**config.mk**
```make
export PLATFORM = ihp-sg13g2
export DESIGN_NAME = demux1an_param_cond
export DESIGN_NICKNAME = d
export VERILOG_FILES = /design/src/rtl/demux1an_param_cond.sv
export SDC_FILE = /design/constraint.sdc
export NUM_CORES = 1
export LEC_CHECK = 0
export BUFFER_PORTS_ARGS = -buffer_cell sg13g2_buf_2
export CORE_AREA = 18 18 107 110
export CTS_CLUSTER_DIAMETER = 120
export DETAILED_ROUTE_END_ITERATION = 7
export DIE_AREA = 0 0 125 128
export PLACE_DENSITY_LB_ADDON = 0.08
export SYNTH_ARGS = -nofsm -noshare
export SYNTH_HDL_FRONTEND = slang
export SYNTH_SLANG_ARGS = --single-unit
```
**constraint.sdc**
```tcl
create_clock -name clk_2f -period 0.9 [get_ports clk_2f]
set_clock_uncertainty 0.05 [all_clocks]
set_input_delay 0.09 -clock clk_2f [delete_from_list [all_inputs] [get_ports clk_2f]]
set_output_delay 0.09 -clock clk_2f [all_outputs]
set_load 0.01 [all_outputs]
```
**src/rtl/demux1an_param_cond.sv**
```systemverilog
// ----------------------------------------------------------------------------
// demux1an_param_cond
// Round-robin 1-to-NCH demultiplexer with frame realignment.
// Each valid word lands on the lane held in ptr, or on lane 0 when sync_in is
// set. The pointer moves only on accepted words, so idle cycles keep the
// lane mapping intact.
//
// Ports
//   clk_2f     : clock, all state updates on the rising edge
//   reset_L    : asynchronous active-low reset
//   valid      : data_in carries a word this cycle
//   data_in    : input word (WIDTH bits)
//   sync_in    : with valid, forces the current word onto lane 0
//   data_out   : NCH lanes, lane i at [i*WIDTH +: WIDTH], holds last value
//   validout   : one-cycle pulse per lane when that lane was written
//   frame_done : one-cycle pulse when lane NCH-1 was written
//   frame_err  : one-cycle pulse when sync_in arrived mid-frame (ptr != 0)
//   ptr        : next lane to be written
// ----------------------------------------------------------------------------
module demux1an_param_cond #(
   parameter  int unsigned WIDTH = 8,
   parameter  int unsigned NCH   = 4,
   localparam int unsigned PW    = $clog2(NCH)
) (
   input  logic                   clk_2f,
   input  logic                   reset_L,
   input  logic                   valid,
   input  logic [WIDTH-1:0]       data_in,
   input  logic                   sync_in,
   output logic [NCH*WIDTH-1:0]   data_out,
   output logic [NCH-1:0]         validout,
   output logic                   frame_done,
   output logic                   frame_err,
   output logic [PW-1:0]          ptr
);

   localparam int unsigned LAST_LANE = NCH - 1;

   logic [WIDTH-1:0] lane_q [NCH];

   logic [PW-1:0]  target_c;
   logic [PW-1:0]  ptr_next_c;
   logic [NCH-1:0] hit_c;
   logic           done_c;
   logic           err_c;

   // Lane selection and next-pointer computation for the current word.
   always_comb begin
      target_c   = ptr;
      ptr_next_c = ptr;
      hit_c      = '0;
      done_c     = 1'b0;
      err_c      = 1'b0;
      if (sync_in) begin
         target_c = '0;
      end
      if (valid) begin
         // A sync word occupies lane 0, so the frame resumes at lane 1.
         ptr_next_c = target_c + PW'(1);
         hit_c      = NCH'(1) << target_c;
         done_c     = (target_c == PW'(LAST_LANE));
         err_c      = sync_in && (ptr != '0);
      end
   end

   // Pointer and per-word status flags; flags clear on every non-accepting edge.
   always_ff @(posedge clk_2f or negedge reset_L) begin
      if (!reset_L) begin
         ptr        <= '0;
         validout   <= '0;
         frame_done <= 1'b0;
         frame_err  <= 1'b0;
      end else begin
         ptr        <= ptr_next_c;
         validout   <= hit_c;
         frame_done <= done_c;
         frame_err  <= err_c;
      end
   end

   // Lane data registers; only the targeted lane loads.
   always_ff @(posedge clk_2f or negedge reset_L) begin
      if (!reset_L) begin
         for (int i = 0; i < int'(NCH); i++) begin
            lane_q[i] <= '0;
         end
      end else begin
         for (int i = 0; i < int'(NCH); i++) begin
            if (hit_c[i]) begin
               lane_q[i] <= data_in;
            end
         end
      end
   end

   // Flatten lane registers onto the output bus.
   for (genvar g = 0; g < int'(NCH); g++) begin : g_lane
      assign data_out[g*WIDTH +: WIDTH] = lane_q[g];
   end

endmodule

```
==> results of run 1 <==
## how the worst min path moves through the flow
stage,from,endpoint,slack (ns)
after global placement,sync_in,frame_err,0.23
final,data_in[5],data_out[29],0.02
after detailed placement,sync_in,frame_err,0.23
after global routing,data_in[5],data_out[21],0.009
after CTS,data_in[5],data_out[21],0.01
after floorplan,valid,ptr[0],0.11
## stage by stage
step	cell area (um2)	hold WS (ns)	TNS, ns
after floorplan	2690	0.112	0
after global placement	3310	0.232	-0.290
after detailed placement	3310	0.234	-0.339
after CTS	3550	0.0143	-0.00795
after global routing	3570	0.00859	-1.64
final	3570	0.0233	-0.107
## cells by family (layout without fill, tap and decap cells)
family / after synthesis / in the layout / synth area share (%)
flops: 39 / 39 / 71.0
mux: 32 / 32 / 21.6
simple gates: 11 / 11 / 3.64
buf+inv: 7 / 95 / 2.76
compound gates: 3 / 3 / 1.01
## timing repair
item	4_1_cts	5_1_grt
setup buffers	4	0
setup endpoints to repair	27	32
hold buffers	1	0
pin swaps	2	3
resized for setup	3	3
hold endpoints to repair	1	0
## synth_stat cells
cell / number / area share [%]
nand3b_1: 1 / 0.47
a21oi_1: 1 / 0.34
nor2_1: 3 / 0.81
nand2_1: 4 / 1.1
and3_1: 1 / 0.47
buf_1: 1 / 0.27
inv_1: 2 / 0.40
buf_2: 2 / 0.67
buf_4: 1 / 0.54
buf_8: 1 / 0.88
mux2_1: 32 / 22
dfrbpq_1: 39 / 71
nor2b_2: 1 / 0.47
nor3_1: 1 / 0.34
o21ai_1: 2 / 0.67
## report_power, final
group	switching [mW]	total [mW]	internal (mW)
Sequential	0.160	3.14	2.98
Clock	0.401	0.845	0.444
Combinational	0.371	0.907	0.535
Total	0.932	4.89	3.96
## layer usage
layer   global-route usage, %  share of wire [%]  vias up  routed length [um]
Metal2                   12.1                 53      451                2790
Metal1                      -                  -      522                   -
Metal5                      0                  0        -                   0
Metal4                      0               0.40        0                  21
Metal3                   8.20                 47        6                2490
## state kept, by name, summed over array words and instances (netlist names)
name and count:
ptr 2, frame_done 1, data_out 32, validout 3, frame_err 1
## layout make-up
class,count,share of cell area [%]
flip-flops and latches,39,53.6
repair buffers,77,21.0
multi-input cells,46,20.1
clock buffers,15,4.88
inverters,2,0.305
clock inverters,1,0.152
## critical path: stages, from the launching register on
cell      delay, ns
dfrbpq_2       0.20
nor2b_2        0.12
nand3b_1       0.15
buf_2          0.15
mux2_1         0.14
## cells in the final DEF (no fill, tap or decap), drive strengths merged
cell / Yosys / layout
a21oi: 1 / 1
and3: 1 / 1
buf: 5 / 91
dfrbpq: 39 / 39
dlygate4sd3: 0 / 1
inv: 2 / 3
mux2: 32 / 32
nand2: 4 / 4
nand3b: 1 / 1
nor2: 3 / 3
nor2b: 1 / 1
nor3: 1 / 1
o21ai: 2 / 2
==> key figures, run 1 <==
Timing
  • Final worst-path cycle share: 102%
  • Hold Vio Cnt, Final: 0
  • Max-slew headroom: 91.3%
  • Worst setup margin: -0.0181 ns
  • Tmin final: 0.918 ns
  • # setup viols final: 11
  • RSZ-0062 raised after global routing: true
  • Maximum clock frequency: 1.09 GHz
  • Least-Margin Pin Slew: 0.219 ns
  • Slew Viols, Final: 0
  • Pins over their fanout limit: 0

Power and ir drop
  • P per Cell Area: 1370 nW/um2
  • Total power: 4.89 mW
  • VDD IR max: 7.30 mV
  • Pleak: 299 nW

Placed design
  • Port Buffer Count: 51
  • Worst slack, placed: -0.0513 ns
  • Hpwl dp: 4.09 mm
  • Final RePlAce weighted congestion: 0.497
  • Cells after DPL: 159

Cells and area
  • Final #Nets: 187
  • # fillers: 487
  • Ant diodes: 0
  • FF+latch area: 1910 um2
  • Area grow syn2layout: 32.8%
  • Multi-input logic area: 717 um2
  • Post-route non-filler standard cell count: 180
  • Proportion of layout cells with a drive suffix above 1: 42.8%
  • Util after Layout: 44.6%

Drt
  • Routed len/inst: 29.5 um
  • Residual DRC count: 0
  • Final wirelength: 5.31 mm
  • Initial DRC Count: 56
  • DR pass1 iterations: 4
  • Vias/cell: 5.44
  • Vias: 979
  • Antenna Violating Nets Remaining: 0

Worst setup path
  • Worst r2r src: ptr[0]
  • Arr. time, crit path: 0.98 ns
  • CP Capture Type: register
  • Startpoint types: register
  • Req. time, crit path: 0.96 ns
  • Register-to-Register Path Depth: 4
  • Reg-to-reg slack, setup: -0.02 ns
  • Largest fanout on the critical path: 4
  • Critical Setup Path Class: register to register
  • R2R Path End: data_out[10]
  • Critical path destination: data_out[10]
  • Crit path from: ptr[0]

Clock network
  • Max clock buf depth: 2
  • Clock Sinks: 39
  • Reg clk slew, reported paths: 0.04 ns
  • TritonCTS Buffers: 9
  • Root buffer cell: buf_4
  • Clock Latency Late Sink: 0.23 ns
  • H-tree levels: 3
  • CTS tree: built

Yosys
  • Syn_nets: 104
  • Yosys warnings: 1
  • Seq cells post-synth: 39
  • Avg Cell Area, Syn: 29.2 um2
  • Distinct cells, synth: 15
  • Synth Instances: 92
  • Post-synthesis sequential area ratio: 71.0%
  • Post-Syn Area: 2690 um2

Global routing
  • GR Overflow Total: 0
  • Vias in the first global route: 1,127
  • Largest net degree at the start of global routing: 9
  • Initial antenna violation count: 0
  • GRT Total Usage: 4.94%
  • First-pass GRT wire length: 8.16 mm

Floorplan
  • Io pins: 52
  • DIE WIDTH: 125 um
  • Row count: 24
  • Die footprint: 16,000 um2
  • Placeable core area: 8010 um2
  • Number of tap instances: 0
  • Die height: 128 um
  • Starting Density: 33.6%

Outcome
  • Status: complete, but fails checks
  • Failing checks: setup timing

Min path
  • HP Class: input port to register
  • Cells on Worst Hold Path: 2

Job
  • Max Cap Viol: 0
Note: power is estimated with default switching activity, not from simulation.
==> run 2, diff against run 1 <==
Clock period 0.9 ns to 1 ns, I/O delays scaled along.
==> key figures, run 2 (same netlist as run 1, synthesis figures left out) <==
Timing
  • Hold Vio Cnt, Final: 0
  • # setup viols final: 0
  • Max-slew headroom: 91.1%
  • Final worst-path cycle share: 93.8%
  • Setup_tns: 0 ns
  • Maximum clock frequency: 1.07 GHz
  • Pins over their fanout limit: 0
  • Tmin final: 0.938 ns
  • Least-Margin Pin Slew: 0.223 ns
  • RSZ-0062 raised after global routing: true
  • Slew Viols, Final: 0

Floorplan
  • Starting Density: 33.6%
  • Die height: 128 um
  • Die footprint: 16,000 um2
  • Placeable core area: 8010 um2
  • Number of tap instances: 0
  • Row count: 24
  • DIE WIDTH: 125 um
  • Io pins: 52

Global routing
  • GRT Total Usage: 4.76%
  • Vias in the first global route: 1,058
  • Initial antenna violation count: 0
  • GR Overflow Total: 0
  • First-pass GRT wire length: 7.63 mm
  • Largest net degree at the start of global routing: 9

Worst setup path
  • Crit path cell chain: nor2b_2, and3_1, buf_1, mux2_1
  • CP peak stage delay: 0.21 ns
  • Worst path slowest cell: dfrbpq_2
  • Reg-to-reg slack, setup: 0.06 ns
  • Startpoint types: register
  • Req. time, crit path: 1.06 ns
  • Critical Setup Path Class: register to register
  • CP Capture Type: register
  • Largest fanout on the critical path: 6
  • Arr. time, crit path: 1.00 ns

Clock network
  • TritonCTS Buffers: 9
  • CTS tree: built
  • Clock Latency Late Sink: 0.22 ns
  • Reg clk slew, reported paths: 0.04 ns
  • Post-CTS setup buffers: 0
  • H-tree levels: 3
  • Root buffer cell: buf_4
  • Clock Sinks: 39
  • Max clock buf depth: 2

Placed design
  • Port Buffer Count: 51
  • Final RePlAce weighted congestion: 0.476
  • Hpwl dp: 3.99 mm

Cells and area
  • # fillers: 486
  • Ant diodes: 0
  • Util after Layout: 42.3%
  • Proportion of layout cells with a drive suffix above 1: 42.6%
  • Max reg flops: 32
  • Most common cell after layout, fill and taps aside: buf_2
  • Most frequent cells in the layout: buf_2 (51), dfrbpq_1 (37), mux2_1 (32)
  • Area grow syn2layout: 26.1%
  • Final #Nets: 175

Drt
  • Vias: 908
  • Initial DRC Count: 63
  • Routed len/inst: 31.4 um
  • Residual DRC count: 0
  • Final wirelength: 5.08 mm
  • DR pass1 iterations: 4
  • Antenna Violating Nets Remaining: 0
  • Vias/cell: 5.60

Power and ir drop
  • Seq pwr share: 66.0%
  • Psw: 806 uW
  • VDD IR max: 6.84 mV
  • P per Cell Area: 1260 nW/um2
  • Sw frac: 18.8%
  • Int Power: 3.48 mW
  • Pleak: 308 nW
  • Total power: 4.28 mW
  • Clk pwr share: 15.6%
  • Comb pwr share: 18.4%

Job
  • Max Cap Viol: 0

Min path
  • HP Class: input port to register

Outcome
  • Status: finished clean
## run 2: layout make-up
type / count / area (um2) / share of cell area, %
clock inverters: 1 / 5.44 / 0.160
inverters: 2 / 10.9 / 0.321
multi-input cells: 46 / 706 / 20.8
clock buffers: 9 / 131 / 3.85
flip-flops and latches: 39 / 1910 / 56.4
repair buffers: 65 / 626 / 18.4
## run 2: what timing repair did
action | 4_1_cts | 5_1_grt
resized for setup | 0 | 6
endpoints found under the setup margin | 0 | 32
hold buffers | 0 | 0
## run 2: routing by layer
| layer | wire [um] | track usage (%) | part of all wire, % |
|---|---|---|---|
| Metal3 | 2440 | 7.67 | 48 |
| Metal5 | 0 | 0 | 0 |
| Metal4 | 22 | 0 | 0.43 |
| Metal2 | 2620 | 12.0 | 51 |
## run 2: through the flow
| step | setup slack (ns) | cells | hold slack, ns | cell area [um2] |
|---|---|---|---|---|
| 3_5_place_dp | 0.0163 | 152 | 0.245 | 3240 |
| 6_report | 0.0615 | 162 | 0.0150 | 3390 |
| 5_1_grt | -0.0135 | 162 | 0.00792 | 3390 |
| 3_3_place_gp | 0.0586 | 152 | 0.245 | 3240 |
| 4_1_cts | 0.00400 | 162 | 0.00345 | 3370 |
| 2_1_floorplan | 0.0872 | 92 | 0.122 | 2690 |
## run 2: final timing paths
| kind | start | end | cells past startpoint |
|---|---|---|---|
| max | ptr[0] | data_out[29] | 4 |
| min | sync_in | frame_err | 3 |
| max reg2reg | ptr[0] | data_out[29] | 4 |
| min reg2reg | data_out[19] | data_out[19] | 1 |
| max in group asynchronous | reset_L | data_out[25] | 3 |
| min in group asynchronous | reset_L | data_out[24] | 1 |
## run 2: power groups by stage
stage               clock network [mW]  logic, mW  registers [mW]
global placement                     0      0.793            2.85
global route                     0.762      0.862            2.86
CTS                              0.692      0.804            2.83
floorplan                            0      0.265            2.91
finish                           0.668      0.786            2.83
detailed placement                   0      0.805            2.85
## run 2: worst max-delay path, delay by kind of cell (launching register included)
| family | cells | cell delay (ns) |
|---|---|---|
| buffers and inverters | 1 | 0.11 |
| DFF | 1 | 0.21 |
| muxes | 1 | 0.16 |
| and+or+nand+nor | 2 | 0.29 |
==> run 3, diff against run 2 <==
Settings changed: BUFFER_PORTS_ARGS -buffer_cell sg13g2_buf_2 to -buffer_cell sg13g2_buf_1, CORE_AREA 18 18 107 110 to 18 18 94 126, DIE_AREA 0 0 125 128 to 0 0 112 144.
==> key figures, run 3 (same netlist as run 1, synthesis figures left out) <==
Outcome
  • Status: finished clean

Clock network
  • Reg clk slew, reported paths: 0.04 ns
  • Root buffer cell: buf_4
  • Clock Latency Late Sink: 0.22 ns
  • Clock Sinks: 39
  • Post-cts hold buffer count: 0
  • H-tree levels: 3
  • TritonCTS Buffers: 9
  • Max clock buf depth: 2
  • CTS tree: built

Global routing
  • Vias in the first global route: 1,075
  • GRT Total Usage: 4.83%
  • Largest net degree at the start of global routing: 9
  • GR Overflow Total: 0
  • Initial antenna violation count: 0
  • First-pass GRT wire length: 7.88 mm

Timing
  • Tmin final: 0.932 ns
  • Pins over their fanout limit: 0
  • # setup viols final: 0
  • Final worst-path cycle share: 93.2%
  • Setup_tns: 0 ns
  • Slew Viols, Final: 0
  • Least-Margin Pin Slew: 0.225 ns
  • Max-slew headroom: 91.0%
  • Maximum clock frequency: 1.07 GHz
  • RSZ-0062 raised after global routing: false
  • Hold Vio Cnt, Final: 0

Floorplan
  • DIE WIDTH: 112 um
  • Starting Density: 33.7%
  • Io pins: 52
  • Die footprint: 16,100 um2
  • Number of tap instances: 0
  • Die height: 144 um
  • Placeable core area: 7980 um2
  • Row count: 28

Power and ir drop
  • Sw frac: 19.1%
  • Int Power: 3.39 mW
  • Psw: 801 uW
  • Seq pwr share: 67.3%
  • P per Cell Area: 1260 nW/um2
  • Clk pwr share: 16.0%
  • VDD IR max: 7.22 mV
  • Pleak: 309 nW
  • Total power: 4.19 mW
  • Comb pwr share: 16.7%

Drt
  • Initial DRC Count: 21
  • Vias/cell: 5.52
  • Vias: 911
  • DR pass1 iterations: 4
  • Routed len/inst: 30.8 um
  • Residual DRC count: 0
  • Final wirelength: 5.08 mm
  • Antenna Violating Nets Remaining: 0

Cells and area
  • Post-route non-filler standard cell count: 165
  • Most common cell after layout, fill and taps aside: buf_1
  • FF+latch area: 1910 um2
  • Multi-input logic area: 706 um2
  • Ant diodes: 0
  • # fillers: 481
  • Proportion of layout cells with a drive suffix above 1: 12.1%
  • Area grow syn2layout: 23.7%
  • Final #Nets: 178
  • Max reg flops: 32
  • Most frequent cells in the layout: buf_1 (59), dfrbpq_1 (38), mux2_1 (32)

Worst setup path
  • CP Capture Type: register
  • Largest fanout on the critical path: 6
  • Crit path from: ptr[0]
  • Arr. time, crit path: 0.99 ns
  • R2R Path End: data_out[29]
  • Startpoint types: register
  • Critical Setup Path Class: register to register
  • Reg-to-reg slack, setup: 0.07 ns
  • Worst r2r src: ptr[0]
  • Req. time, crit path: 1.06 ns
  • Register-to-Register Path Depth: 4

Job
  • Max Cap Viol: 0

Placed design
  • Hpwl dp: 4.01 mm
  • Cells after DPL: 155
  • Port Buffer Count: 51
  • Final RePlAce weighted congestion: 0.525

Min path
  • Hold Path Origin: sync_in
  • HP Class: input port to register
  • Hold Crit Endpoint: frame_err
  • Cells on Worst Hold Path: 3
## run 3: cell types whose count changed in the layout (fill, tap and decap cells not counted)
cell | before | now
dfrbpq_1 | 37 | 38
buf_1 | 8 | 59
dfrbpq_2 | 2 | 1
buf_2 | 51 | 4
buf_4 | 13 | 11
buf_8 | 2 | 3
## run 3: how the worst max path moves through the flow
stage                     cells past startpoint  slack [ns]           end
after CTS                                     4        0.03   data_out[6]
after floorplan                               4        0.09  data_out[24]
after global routing                          4       0.002  data_out[28]
after detailed placement                      5        0.03  data_out[18]
final                                         4        0.07  data_out[29]
after global placement                        4        0.03   data_out[6]
## run 3: layout make-up
| cell class | instances | share of cell area, % |
|---|---|---|
| Inverter | 2 | 0.327 |
| Clock buffer | 9 | 3.92 |
| Sequential cell | 39 | 57.4 |
| Multi-Input combinational cell | 46 | 21.2 |
| Timing Repair Buffer | 68 | 16.9 |
| Clock inverter | 1 | 0.163 |
## run 3: what timing repair did
item | 4_1_cts | 5_1_grt
setup endpoints to repair | 0 | 21
endpoints found under the hold margin | 0 | 0
setup buffers | 0 | 0
resized for setup | 0 | 5
## run 3: critical path: stages, from the launching register on
cell	delay (ns)
dfrbpq_1	0.21
nor2b_2	0.13
and3_1	0.16
buf_8	0.10
mux2_1	0.16
## run 3: power by group through the flow
stage,combinational [mW],sequential [mW],clock [mW]
floorplan,0.265,2.91,0
global placement,0.714,2.84,0
detailed placement,0.716,2.85,0
CTS,0.719,2.83,0.698
global route,0.785,2.86,0.755
finish,0.698,2.82,0.670
## run 3: layer usage
layer   vias to the layer above  GRT usage [%]  wire (um)
Metal2                      404           12.3       2690
Metal3                        7           7.55       2360
Metal5                        -              0          0
Metal1                      500              -          -
Metal4                        0              0         28
## run 3: metrics by stage
step / util (%) / setup WS (ns) / instance area, um2 / hold slack, ns
floorplan: - / 0.0872 / 2690 / 0.122
finish: 41.7 / 0.0681 / 3330 / 0.0532
CTS: 41.5 / 0.0311 / 3310 / 0.0451
global placement: 39.8 / 0.0307 / 3180 / 0.257
detailed placement: 39.8 / 0.0345 / 3180 / 0.257
global route: 41.7 / 0.00204 / 3330 / 0.0401
